## src/rtl/dynamic_input_shifter.sv

```systemverilog
// dynamic_input_shifter: per-lane minimal right-shift and rounding of wide operands into a narrower width.
// Two-stage valid/ready pipeline: S1 holds operands and shift amounts, S2 holds the reduced result.
module dynamic_input_shifter #(
    parameter int BITWIDTH     = 16,
    parameter int OUT_BITWIDTH = 8,
    parameter int LANES        = 2,
    parameter int ROUND_MODE   = 1,
    localparam int SHW         = $clog2(BITWIDTH - OUT_BITWIDTH + 1)
) (
    input  logic                          clk,
    input  logic                          rst_n,
    input  logic                          flush,
    input  logic                          in_valid,
    output logic                          in_ready,
    input  logic [LANES*BITWIDTH-1:0]     in_data,
    output logic                          out_valid,
    input  logic                          out_ready,
    output logic [LANES*OUT_BITWIDTH-1:0] out_data,
    output logic [LANES*SHW-1:0]          out_shift,
    output logic [15:0]                   shift_count
);
    localparam int D = BITWIDTH - OUT_BITWIDTH;

    logic                          s1_valid, s1_en, s2_en, take;
    logic [LANES*BITWIDTH-1:0]     s1_data;
    logic [LANES*SHW-1:0]          s1_shift, in_shift;
    logic [LANES*OUT_BITWIDTH-1:0] rnd;
    logic [16:0]                   sum;
    logic [15:0]                   cnt_next;

    // Descending scan so the smallest qualifying shift is the one kept.
    function automatic logic [SHW-1:0] min_shift(input logic [BITWIDTH-1:0] v);
        logic [SHW-1:0] s;
        s = SHW'(D);
        for (int k = D; k >= 0; k--)
            if ((v >> (k + OUT_BITWIDTH)) == '0) s = SHW'(k);
        return s;
    endfunction

    // A zero appended below the LSB makes e[0] the dropped bit in[s-1], and 0 when s == 0.
    function automatic logic [OUT_BITWIDTH-1:0] reduce(input logic [BITWIDTH-1:0] v, input logic [SHW-1:0] s);
        logic [BITWIDTH:0]       e;
        logic [OUT_BITWIDTH-1:0] b;
        e = {v, 1'b0} >> s;
        b = OUT_BITWIDTH'(e >> 1);
        return ROUND_MODE == 0 ? b :
               ROUND_MODE == 1 ? {b[OUT_BITWIDTH-1:1], b[0] | e[0]} :
               (&b && e[0]) ? '1 : b + OUT_BITWIDTH'(e[0]);
    endfunction

    assign s2_en    = !out_valid || out_ready;
    assign s1_en    = !s1_valid || s2_en;
    assign in_ready = s1_en;
    assign take     = in_valid && in_ready && !flush;

    always_comb begin
        in_shift = '0;
        rnd      = '0;
        sum      = {1'b0, shift_count};
        for (int i = 0; i < LANES; i++) begin
            in_shift[i*SHW +: SHW]           = min_shift(in_data[i*BITWIDTH +: BITWIDTH]);
            rnd[i*OUT_BITWIDTH +: OUT_BITWIDTH] = reduce(s1_data[i*BITWIDTH +: BITWIDTH], s1_shift[i*SHW +: SHW]);
            sum = sum + 17'(in_shift[i*SHW +: SHW] != '0);
        end
        cnt_next = sum[16] ? 16'hFFFF : sum[15:0];
    end

    always_ff @(posedge clk or negedge rst_n) begin
        if (!rst_n) begin
            s1_valid    <= 1'b0;
            s1_data     <= '0;
            s1_shift    <= '0;
            out_valid   <= 1'b0;
            out_data    <= '0;
            out_shift   <= '0;
            shift_count <= '0;
        end else begin
            if (flush)
                s1_valid <= 1'b0;
            else if (s1_en)
                s1_valid <= in_valid;
            if (take) begin
                s1_data     <= in_data;
                s1_shift    <= in_shift;
                shift_count <= cnt_next;
            end
            if (flush)
                out_valid <= 1'b0;
            else if (s2_en)
                out_valid <= s1_valid;
            if (s2_en && s1_valid) begin
                out_data  <= rnd;
                out_shift <= s1_shift;
            end
        end
    end
endmodule

```

## config.mk

```make
export PLATFORM = ihp-sg13g2
export DESIGN_NAME = dynamic_input_shifter
export DESIGN_NICKNAME = d
export VERILOG_FILES = /design/src/rtl/dynamic_input_shifter.sv
export SDC_FILE = /design/constraint.sdc
export NUM_CORES = 1
export LEC_CHECK = 0
export BUFFER_PORTS_ARGS = -buffer_cell sg13g2_buf_1
export CAP_MARGIN = 30
export CELL_PAD_IN_SITES_DETAIL_PLACEMENT = 1
export CELL_PAD_IN_SITES_GLOBAL_PLACEMENT = 2
export CORE_UTILIZATION = 35
export DETAILED_ROUTE_END_ITERATION = 12
export PLACE_DENSITY = 0.87
export SYNTH_ARGS = -nofsm -noshare
export SYNTH_HDL_FRONTEND = slang
export SYNTH_SLANG_ARGS = --single-unit
```

## constraint.sdc

```tcl
create_clock -name clk -period 1.6 [get_ports clk]
set_input_delay 0.24 -clock clk [delete_from_list [all_inputs] [get_ports clk]]
set_output_delay 0.24 -clock clk [all_outputs]
set_load 0.01 [all_outputs]
```

=== Word-level counts from Yosys, hierarchy flattened ===
Index checks and enable logic that the tools add are counted.

* Add/sub/neg operators: 2
* Shifts and indexed selects: 2
* Mux-type cells: 21
* Bitwise operators: 2
* Reductions and logical operators: 28

{| class="wikitable"
|+ Operators by type and width
! cell !! number
|-
| zero test 16 bit || 16
|-
| 2-to-1 mux 4 bit || 16
|-
| >> shifter 17 x 4 -> 9 bit || 2
|-
| adder 16 x 1 -> 17 bit || 1
|-
| adder 17 x 1 -> 17 bit || 1
|-
| 2-to-1 mux 16 bit || 1
|-
| nonzero test 4 bit || 2
|-
| 2-to-1 mux 1 bit || 4
|-
| nonzero test 2 bit || 2
|-
| logical AND 1 bit || 3
|-
| zero test 1 bit || 3
|-
| logical OR 1 bit || 2
|-
| OR 1 bit || 2
|}

* Register bits after elaboration: 82
* Bits of input ports: 37
* Output and inout bits: 42
* Logic and storage cells: 62

=== Depth between registers and ports, before layout ===
Gate-level depths: netlist (run 1).

* Depth in word-level cells: 13
* Depth in mapped cells: 8
* Gate-level depth less buffers: 5

=== Worst setup path after synthesis (run 1) ===
No wires, ideal clock.

* Path kind: input port to flip-flop
* From: input port in_data[14]
* To: register shift_count[11]
* Arrival: 1.053 ns
* Data required time: 1.482 ns
* Path slack: 0.429 ns
* Stages on the path: 8
* Cell sequence: nor4_1 > nand3b_1 > buf_2 > o21ai_1 > buf_2 > buf_8 > a21oi_1 > mux2_1

* Longest elaborated chain between the ends: 12
* Elaborated cells on any way between the ends: 18
* Classes of those cells: 2 x add/sub; 8 x mux; 8 x reduce/logical

{| class="wikitable"
|+ Ends and longest elaborated chain
! element !! RTL line !! source
|-
| start, declared || 15 || <nowiki>input logic [LANES*BITWIDTH-1:0] in_data,</nowiki>
|-
| zero test 16 bit || 36 || <nowiki>if ((v >> (k + OUT_BITWIDTH)) == '0) s = SHW'(k);</nowiki>
|-
| 2-to-1 mux 4 bit (6 in series) || 36 ||
|-
| 2-to-1 mux 4 bit * || 36 ||
|-
| nonzero test 4 bit * || 63 || <nowiki>sum = sum + 17'(in_shift[i*SHW +: SHW] != '0);</nowiki>
|-
| adder 16 x 1 -> 17 bit * || 63 ||
|-
| adder 17 x 1 -> 17 bit * || 63 ||
|-
| 2-to-1 mux 16 bit * || 65 || <nowiki>cnt_next = sum[16] ? 16'hFFFF : sum[15:0];</nowiki>
|-
| end signal, assigned || 85 || <nowiki>shift_count <= cnt_next;</nowiki>
|-
| end, declared || 20 || <nowiki>output logic [15:0] shift_count</nowiki>
|}

Mark *: on every way between the ends. The rest lies on a longest branch, timed or not.
A chain may end at the register's enable or synchronous reset.

=== Final worst setup path (run 1) ===
* From: register shift_count[2]
* To: register shift_count[7]

* Longest elaborated chain between the ends: 3

{| class="wikitable"
|+ Ends and longest elaborated chain
! element !! RTL line
|-
| adder 16 x 1 -> 17 bit || 63
|-
| adder 17 x 1 -> 17 bit || 63
|-
| 2-to-1 mux 16 bit || 65
|}

Every way passes these cells.

==> impl_metrics.env, run 1 <==
export IMPL_status="complete, but fails checks"
export IMPL_violations="max-fanout violations"
export IMPL_slew_viol_final=0
export IMPL_required_ns=1.77
export IMPL_first_pass_iters=4
export IMPL_layout_cells_non_filler=586
export IMPL_drive_above_1_share_pct=4.44
export IMPL_n_fill_cell=1589
export IMPL_arrival_ns=1.58
export IMPL_cts_setup_buffers=0
export IMPL_grt_overflow=0
export IMPL_clock_latency_ns=0.30
export IMPL_cts_sinks=80
export IMPL_synth_area_leader_cell="dfrbpq_1"
export IMPL_via_per_inst=6.63
export IMPL_fp_dieH_um=190
export IMPL_rows=40
export IMPL_rr_worst_depth=6
export IMPL_antenna_found_initial=0
export IMPL_syn_avg_cell_area_um2=18.1
export IMPL_die_area_um2=36100
export IMPL_io_pins=79
export IMPL_fin_total_pwr_mw=6.79
export IMPL_fin_hold_ws_ns=0.103
export IMPL_ys_ff_latch=80
export IMPL_cellPowerDensity_nw_per_um2=687
export IMPL_critPathMaxFanout=7
export IMPL_crit_path_end_kind="flip-flop"
export IMPL_drc=0
export IMPL_synth_cell_types=30
export IMPL_die_w_um=190
export IMPL_synth_top_area_share_pct=46.7
export IMPL_clockRootBuffer="buf_8"
export IMPL_post_cts_resized=0
export IMPL_dp_cells=569
export IMPL_dp_hpwl_um=14400
export IMPL_max_vdd_ir_drop_uv=7290
export IMPL_cts_tree="done"
export IMPL_timing_final_crit_share_pct=87.6
export IMPL_fmax_mhz=713
export IMPL_worst_slack_ns=0.198
export IMPL_netlist_area_um2=8400
export IMPL_pre_cts_ws_ns=0.0507
export IMPL_synthMostInstantiatedCell="mux2_1"
export IMPL_rsz0062_at_grt="false"
export IMPL_grt_pass1_wl_um=29000
export IMPL_holdPathStages=2
export IMPL_drt_total_wl_um=18200
export IMPL_relSlewSlack_pct=87.6
export IMPL_grt_max_degree=17
export IMPL_cts_buffer_depth=2
export IMPL_layout_min_cycle_time_ns=1.40
export IMPL_finalHoldViolations=0
export IMPL_fin_nets=625
export IMPL_diodes=0
export IMPL_skew_ns=0.00651
export IMPL_gr_usage_all_layers_pct=6.99
export IMPL_synth_area_leaders="dfrbpq_1 47%, mux2_1 18%, mux4_1 4.5%"
export IMPL_ys_flop_type="dfrbpq_1"
export IMPL_min_path_type="in2reg"
export IMPL_n_tap_cell=0
export IMPL_ys_warn_count=1
export IMPL_ant_nets=0
export IMPL_initial_core_util_pct=35.9
export IMPL_finalSetupViolations=0
export IMPL_cts_hold_repair_buffers=0
export IMPL_syn_num_nets=502
export IMPL_setup_tns_ns=0
export IMPL_first_iter_violations=202
export IMPL_htreeDepth=4
export IMPL_core_area_um2=23400
export IMPL_io_buffers=78
export IMPL_tightest_slew_ns=0.312
export IMPL_cap_violations=0
export IMPL_wire_per_inst_um=31.0
export IMPL_grt_pass1_vias=4200
export IMPL_vias=3887
export IMPL_p_leak_nw=853
export IMPL_critPathKind="reg2reg"
export IMPL_drv_fanout=1
export IMPL_worst_setup_path_start_kind="flip-flop"
export IMPL_clkTransAtPathRegs_ns=0.03
export IMPL_ys_seq_area_share_pct=46.7
export IMPL_place_gp_congestion=0.513
export IMPL_netlist_instances=465
export IMPL_numCtsBuffers=17
export IMPL_area_growth_pct=17.6
export IMPL_synth_common_cells="84 x mux2_1, 80 x dfrbpq_1, 44 x nand2_1"
==> sequential cells by signal, indices dropped and copies added (netlist names) <==
| signal | cells |
|---|---|
| s1_data | 30 |
| out_data | 16 |
| out_valid | 1 |
| shift_count | 16 |
| s1_valid | 1 |
| out_shift | 8 |
| s1_shift | 8 |
==> per-stage QoR <==
step | cell area (µm²) | utilization, %
3_5_place_dp | 9120 | 39.0
6_report | 9870 | 42.3
2_1_floorplan | 8400 | -
5_1_grt | 9870 | 42.3
4_1_cts | 9870 | 42.3
3_3_place_gp | 9120 | 39.0
==> per-layer routing <==
layer	wire length, µm	GRT usage, %	vias to the layer above
Metal5	0	0	-
Metal4	295	0	0
Metal2	9780	17.9	1849
Metal3	8110	10.8	68
Metal1	-	-	1970
==> critical path: stages, from the launching register on <==
cell and delay [ns]:
dfrbpq_1 0.23, nand3_1 0.20, nor4_2 0.20, nand4_1 0.33
buf_4 0.18, nand2_1 0.05, mux2_1 0.09
==> power by group <==
part	total (mW)	switching [mW]	internal, mW
Combinational	1.23	0.607	0.625
Sequential	3.41	0.222	3.19
Clock	2.14	0.646	1.49
==> layout by cell type (no fill, tap or decap), types with 11 or more instances in the layout <==
master / netlist / routed
nand2_1: 44 / 44
dfrbpq_1: 80 / 80
nor2b_1: 11 / 11
nor2_1: 25 / 25
o21ai_1: 33 / 33
a21oi_1: 34 / 34
buf_16: 0 / 16
a22oi_1: 13 / 13
nand2b_1: 13 / 13
buf_1: 17 / 132
inv_1: 19 / 19
nor3_1: 13 / 13
nand3_1: 15 / 15
mux2_1: 84 / 84
==> worst paths after layout <==
path,startpoint,slack (ns),to
setup / recovery,shift_count[2]$_DFFE_PN0P_,0.20,shift_count[7]$_DFFE_PN0P_
min in group asynchronous,rst_n,0.28,s1_data[8]$_DFFE_PN0P_
hold reg to reg,out_shift[6]$_DFFE_PN0P_,0.28,out_shift[6]$_DFFE_PN0P_
hold / removal,flush,0.10,out_valid$_DFFE_PN0P_
setup reg to reg,shift_count[2]$_DFFE_PN0P_,0.20,shift_count[7]$_DFFE_PN0P_
max in group asynchronous,rst_n,0.87,s1_data[6]$_DFFE_PN0P_
==> logic make-up (layout without fill, tap and decap cells) <==
family	Yosys count	after routing	synth area share, %
XOR/XNOR	1	1	0.173
AO/OA/AOI/OAI	83	83	9.39
flip-flops	80	80	46.7
AND/OR/NAND/NOR	153	153	16.0
multiplexers	95	95	22.9
buffers and inverters	53	174	4.84
==> cell type report <==
class / count / area, µm² / area share [%]
Inverter: 19 / 103 / 1.05
Timing Repair Buffer: 138 / 1030 / 10.4
Sequential cell: 80 / 3920 / 39.7
Multi-Input combinational cell: 332 / 4070 / 41.3
Clock buffer: 17 / 749 / 7.59
Power figures use the tool's default switching activity.
==> inputs of run 2 (changes only) <==
ABC_AREA = 1   (was not set)
CELL_PAD_IN_SITES_GLOBAL_PLACEMENT = 1   (was 2)
CTS_BUF_LIST = sg13g2_buf_16   (was not set)
PLACE_DENSITY = 0.78   (was 0.87)
==> impl_metrics.env, run 2 <==
export IMPL_status="complete, but fails checks"
export IMPL_violations="max-fanout violations"
export IMPL_metal3WireLength_um=8150
export IMPL_slowest_stage="nor3_1"
export IMPL_syn_avg_cell_area_um2=14.9
export IMPL_synth_common_cells="80 x dfrbpq_1, 67 x nand2_1, 64 x inv_1"
export IMPL_tightest_slew_ns=0.332
export IMPL_crit_end="shift_count[4]$_DFFE_PN0P_"
export IMPL_drt_total_wl_um=18000
export IMPL_n_fill_cell=1606
export IMPL_grt_overflow=0
export IMPL_post_cts_resized=0
export IMPL_n_tap_cell=0
export IMPL_antenna_found_initial=0
export IMPL_clockRootBuffer="buf_16"
export IMPL_dp_hpwl_um=14600
export IMPL_p_leak_nw=785
export IMPL_vias=4054
export IMPL_layout_min_cycle_time_ns=1.42
export IMPL_rows=39
export IMPL_min_delay_start="flush"
export IMPL_fin_nets=703
export IMPL_grt_pass1_wl_um=28800
export IMPL_fmax_mhz=703
export IMPL_numCtsBuffers=17
export IMPL_cts_tree="done"
export IMPL_diodes=0
export IMPL_cts_sinks=80
export IMPL_grt_pass1_vias=4377
export IMPL_io_pins=79
export IMPL_synth_top_area_share_pct=48.4
export IMPL_grt_max_degree=17
export IMPL_first_pass_iters=4
export IMPL_clkTransAtPathRegs_ns=0.02
export IMPL_wire_per_inst_um=27.2
export IMPL_ys_warn_count=1
export IMPL_relSlewSlack_pct=86.7
export IMPL_required_ns=1.68
export IMPL_finalSetupViolations=0
export IMPL_clkPwrFrac_pct=32.9
export IMPL_place_gp_congestion=0.547
export IMPL_die_w_um=187
export IMPL_cp_slowest_stage_delay_ns=0.29
export IMPL_rsz0062_at_grt="false"
export IMPL_fin_hold_ws_ns=0.172
export IMPL_worstSetupStartpoint="shift_count[5]$_DFFE_PN0P_"
export IMPL_first_iter_violations=200
export IMPL_timing_final_crit_share_pct=88.9
export IMPL_intPower_mw=5.13
export IMPL_drive_above_1_share_pct=7.53
export IMPL_top_regs="s1_data: 30 flops, out_data: 16 flops, shift_count: 16 flops"
export IMPL_wl_metal4_um=249
export IMPL_multi_input_area_um2=3560
export IMPL_io_buffers=78
export IMPL_fin_total_pwr_mw=6.64
export IMPL_crit_chain="inv_1 -> nor3_1 -> nand2_2 -> inv_4 -> nand3_1 -> buf_8 -> o21ai_1"
export IMPL_netlist_area_um2=8100
export IMPL_gr_usage_all_layers_pct=7.27
export IMPL_synth_area_leader_cell="dfrbpq_1"
export IMPL_synth_cell_types=32
export IMPL_cts_setup_buffers=0
export IMPL_die_area_um2=35000
export IMPL_arrival_ns=1.50
export IMPL_setup_tns_ns=0
export IMPL_ys_seq_area_share_pct=48.4
export IMPL_area_growth_pct=18.9
export IMPL_regArea_um2=3920
export IMPL_critPathKind="reg2reg"
export IMPL_cts_hold_repair_buffers=0
export IMPL_slew_viol_final=0
export IMPL_p_sw_mw=1.50
export IMPL_ys_flop_type="dfrbpq_1"
export IMPL_htreeDepth=4
export IMPL_regMostFlops="s1_data"
export IMPL_clock_latency_ns=0.22
export IMPL_p_sw_share_pct=22.7
export IMPL_rrSetupSlack_ns=0.18
export IMPL_crit_cells=7
export IMPL_drv_fanout=1
export IMPL_finalHoldViolations=0
export IMPL_core_area_um2=22400
export IMPL_cap_violations=0
export IMPL_cellPowerDensity_nw_per_um2=689
export IMPL_min_path_type="in2reg"
export IMPL_initial_core_util_pct=36.2
export IMPL_skew_ns=0.00655
export IMPL_p_seq_share_pct=50.4
export IMPL_rr_endpoint="shift_count[4]$_DFFE_PN0P_"
export IMPL_r2r_start="shift_count[5]$_DFFE_PN0P_"
export IMPL_cts_buffer_depth=2
export IMPL_via_per_inst=6.11
export IMPL_syn_num_nets=580
export IMPL_fp_dieH_um=187
export IMPL_synth_area_leaders="dfrbpq_1 48%, mux2_1 7.8%, o21ai_1 7.1%"
export IMPL_rr_worst_depth=7
export IMPL_ys_ff_latch=80
export IMPL_wirelength_metal2_um=9630
export IMPL_synthMostInstantiatedCell="dfrbpq_1"
export IMPL_largest_reg_flops=30
export IMPL_layout_common_cells="126 x buf_1, 80 x dfrbpq_1, 67 x nand2_1"
export IMPL_max_vdd_ir_drop_uv=6270
export IMPL_critPathMaxFanout=8
export IMPL_pwr_share_comb_pct=16.8
export IMPL_worst_setup_path_start_kind="flip-flop"
export IMPL_cpLargestDelayFamily="simple AND/OR/NAND/NOR gates"
export IMPL_final_common_cell="buf_1"
export IMPL_netlist_instances=543
export IMPL_critPathBufInv=3
export IMPL_ant_nets=0
export IMPL_drc=0
export IMPL_crit_path_end_kind="flip-flop"
## run 2: cell count changes in the layout (fill, tap and decap cells not counted), sizes merged, moves of 10 or more
cell / change
a21oi: +19
nor2: +28
o21ai: +30
nand2: +36
inv: +51
mux2: -50
mux4: -10
## run 2: how the worst min path moves through the flow
stage / endpoint / cells past startpoint / slack (ns)
after floorplan: s1_data[8]$_DFFE_PN0P_ / 2 / 0.27
after global placement: out_data[14]$_DFFE_PN0P_ / 2 / 0.28
after detailed placement: out_data[11]$_DFFE_PN0P_ / 2 / 0.28
after CTS: out_valid$_DFFE_PN0P_ / 2 / 0.16
after global routing: out_valid$_DFFE_PN0P_ / 2 / 0.16
final: out_valid$_DFFE_PN0P_ / 2 / 0.17
## run 2: worst register-to-register path: stages, from the launching register on
cell and delay [ns]:
dfrbpq_1 0.23, inv_1 0.06, nor3_1 0.29, nand2_2 0.16, inv_4 0.05, nand3_1 0.28
buf_8 0.18, o21ai_1 0.05
## run 2: kinds of logic after synthesis
logic type	count (synthesis)	synth area share [%]
xor gates and xnor gates	5	0.896
AOI/OAI and AO/OA	125	14.3
muxes	35	7.84
and+or+nand+nor	201	20.8
buffers and inverters	97	7.70
DFF	80	48.4
## run 2: cell type report
class	instances	share of cell area (%)
sequential	80	40.7
multi-input combinational	366	36.9
clock buffer	17	8.00
timing repair buffer	131	10.2
inverter	70	4.14
## run 2: per-stage QoR
| step | setup slack, ns | util (%) | instances | area [µm²] |
|---|---|---|---|---|
| final | 0.178 | 43.1 | 664 | 9630 |
| after detailed placement | 0.0505 | 39.6 | 647 | 8860 |
| after floorplan | 0.327 | - | 543 | 8100 |
| after global routing | 0.0492 | 43.1 | 664 | 9630 |
| after global placement | 0.157 | 39.6 | 646 | 8860 |
| after CTS | 0.168 | 43.1 | 664 | 9630 |
## run 2: per-layer routing
layer | up-vias | GRT usage (%) | share of wire [%]
Metal1 | 2107 | - | -
Metal5 | - | 0 | 0
Metal3 | 63 | 11.6 | 45
Metal2 | 1884 | 18.2 | 53
Metal4 | 0 | 0 | 1.4
## run 2: power groups by stage
stage          Sequential [mW]  Combinational, mW  Clock (mW)
6_report                  3.34               1.11        2.18
4_1_cts                   3.36               1.13        2.21
5_1_grt                   3.39               1.26        2.29
3_5_place_dp              3.37               1.12           0
2_1_floorplan             3.34              0.695           0
3_3_place_gp              3.35               1.08           0
==> inputs of run 3 (changes only) <==
CTS_BUF_LIST = not set   (was sg13g2_buf_16)
==> impl_metrics.env, run 3 (synthesized netlist as in run 2, its figures left out) <==
export IMPL_status="complete, but fails checks"
export IMPL_violations="max-fanout violations"
export IMPL_final_common_cell="buf_1"
export IMPL_worstSetupStartpoint="shift_count[5]$_DFFE_PN0P_"
export IMPL_arrival_ns=1.59
export IMPL_pre_cts_ws_ns=0.0505
export IMPL_die_area_um2=35000
export IMPL_cts_setup_buffers=0
export IMPL_slew_viol_final=0
export IMPL_place_gp_congestion=0.547
export IMPL_rows=39
export IMPL_grt_pass1_vias=4377
export IMPL_cts_hold_repair_buffers=0
export IMPL_drv_fanout=1
export IMPL_vias=4057
export IMPL_via_per_inst=6.11
export IMPL_skew_ns=0.00645
export IMPL_cts_buffer_depth=2
export IMPL_gr_usage_metal3_pct=11.5
export IMPL_ant_nets=0
export IMPL_cellPowerDensity_nw_per_um2=687
export IMPL_clock_latency_ns=0.30
export IMPL_required_ns=1.76
export IMPL_critPathKind="reg2reg"
export IMPL_relSlewSlack_pct=86.7
export IMPL_n_tap_cell=0
export IMPL_drc=0
export IMPL_drive_above_1_share_pct=7.53
export IMPL_numCtsBuffers=17
export IMPL_clockRootBuffer="buf_8"
export IMPL_cap_violations=0
export IMPL_use_metal2_pct=18.2
export IMPL_core_area_um2=22400
export IMPL_post_route_util_pct=43.0
export IMPL_top_regs="s1_data: 30 flops, out_data: 16 flops, shift_count: 16 flops"
export IMPL_area_growth_pct=18.6
export IMPL_r2r_start="shift_count[5]$_DFFE_PN0P_"
export IMPL_grt_overflow=0
export IMPL_gr_max_usage_layer="Metal2"
export IMPL_min_delay_start="flush"
export IMPL_wl_metal4_um=295
export IMPL_largest_reg_flops=30
export IMPL_rsz0062_at_grt="false"
export IMPL_initial_core_util_pct=36.2
export IMPL_wire_per_inst_um=27.2
export IMPL_io_pins=79
export IMPL_clkTransAtPathRegs_ns=0.03
export IMPL_metal3WireLength_um=8170
export IMPL_grt_max_degree=17
export IMPL_p_leak_nw=785
export IMPL_worst_setup_path_start_kind="flip-flop"
export IMPL_first_pass_iters=4
export IMPL_tightest_slew_ns=0.333
export IMPL_htreeDepth=4
export IMPL_setup_tns_ns=0
export IMPL_layout_min_cycle_time_ns=1.43
export IMPL_diodes=0
export IMPL_io_buffers=78
export IMPL_max_vdd_ir_drop_uv=6260
export IMPL_timing_final_crit_share_pct=89.3
export IMPL_crit_path_end_kind="flip-flop"
export IMPL_finalHoldViolations=0
export IMPL_fmax_mhz=700
export IMPL_n_fill_cell=1607
export IMPL_wirelength_metal2_um=9580
export IMPL_worst_slack_ns=0.171
export IMPL_finalSetupViolations=0
export IMPL_gr_usage_all_layers_pct=7.26
export IMPL_regMostFlops="s1_data"
export IMPL_min_path_type="in2reg"
export IMPL_layout_common_cells="126 x buf_1, 80 x dfrbpq_1, 67 x nand2_1"
export IMPL_die_w_um=187
export IMPL_cts_tree="done"
export IMPL_dp_cells=647
export IMPL_drt_total_wl_um=18000
export IMPL_layout_cells_non_filler=664
export IMPL_cts_sinks=80
export IMPL_fin_nets=703
export IMPL_grtUsagemetal4_pct=0
export IMPL_first_iter_violations=216
export IMPL_critPathMaxFanout=8
export IMPL_antenna_found_initial=0
export IMPL_grt_pass1_wl_um=28800
export IMPL_post_cts_resized=0
export IMPL_fp_dieH_um=187
export IMPL_dp_hpwl_um=14600
## run 3: critical path, stage by stage, from the launching register on
cell	delay (ns)
dfrbpq_1	0.24
inv_1	0.05
nor3_1	0.29
nand2_2	0.16
inv_4	0.05
nand3_1	0.28
buf_8	0.18
o21ai_1	0.05
## run 3: cell type report
| class | count | area (µm²) | share of cell area [%] |
|---|---|---|---|
| inverter | 70 | 399 | 4.15 |
| multi-input combinational | 366 | 3560 | 37.0 |
| timing repair buffer | 131 | 985 | 10.2 |
| sequential | 80 | 3920 | 40.8 |
| clock buffer | 17 | 749 | 7.80 |
## run 3: metrics by stage
| stage | power, mW | instance area [µm²] | hold slack (ns) |
|---|---|---|---|
| after floorplan | 4.03 | 8100 | 0.268 |
| after global placement | 4.43 | 8860 | 0.281 |
| after detailed placement | 4.49 | 8860 | 0.283 |
| after CTS | 6.66 | 9610 | 0.0813 |
| after global routing | 6.91 | 9610 | 0.0742 |
| final | 6.61 | 9610 | 0.0893 |
## run 3: where the power goes
part	switching (mW)	internal (mW)
Sequential	0.196	3.14
Combinational	0.659	0.457
Clock	0.653	1.49
Total	1.51	5.10
## run 3: worst paths after layout
kind | to | slack, ns | cells past startpoint
max | shift_count[4]$_DFFE_PN0P_ | 0.17 | 7
min | out_valid$_DFFE_PN0P_ | 0.09 | 2
max reg2reg | shift_count[4]$_DFFE_PN0P_ | 0.17 | 7
min reg2reg | out_data[11]$_DFFE_PN0P_ | 0.29 | 2
max in group asynchronous | out_shift[4]$_DFFE_PN0P_ | 0.64 | 4
min in group asynchronous | s1_data[27]$_DFFE_PN0P_ | 0.46 | 2
## run 3: metal layers
layer	vias up	share of wire, %
Metal3	63	45
Metal4	0	1.6
Metal2	1889	53
Metal1	2105	-
Metal5	-	0
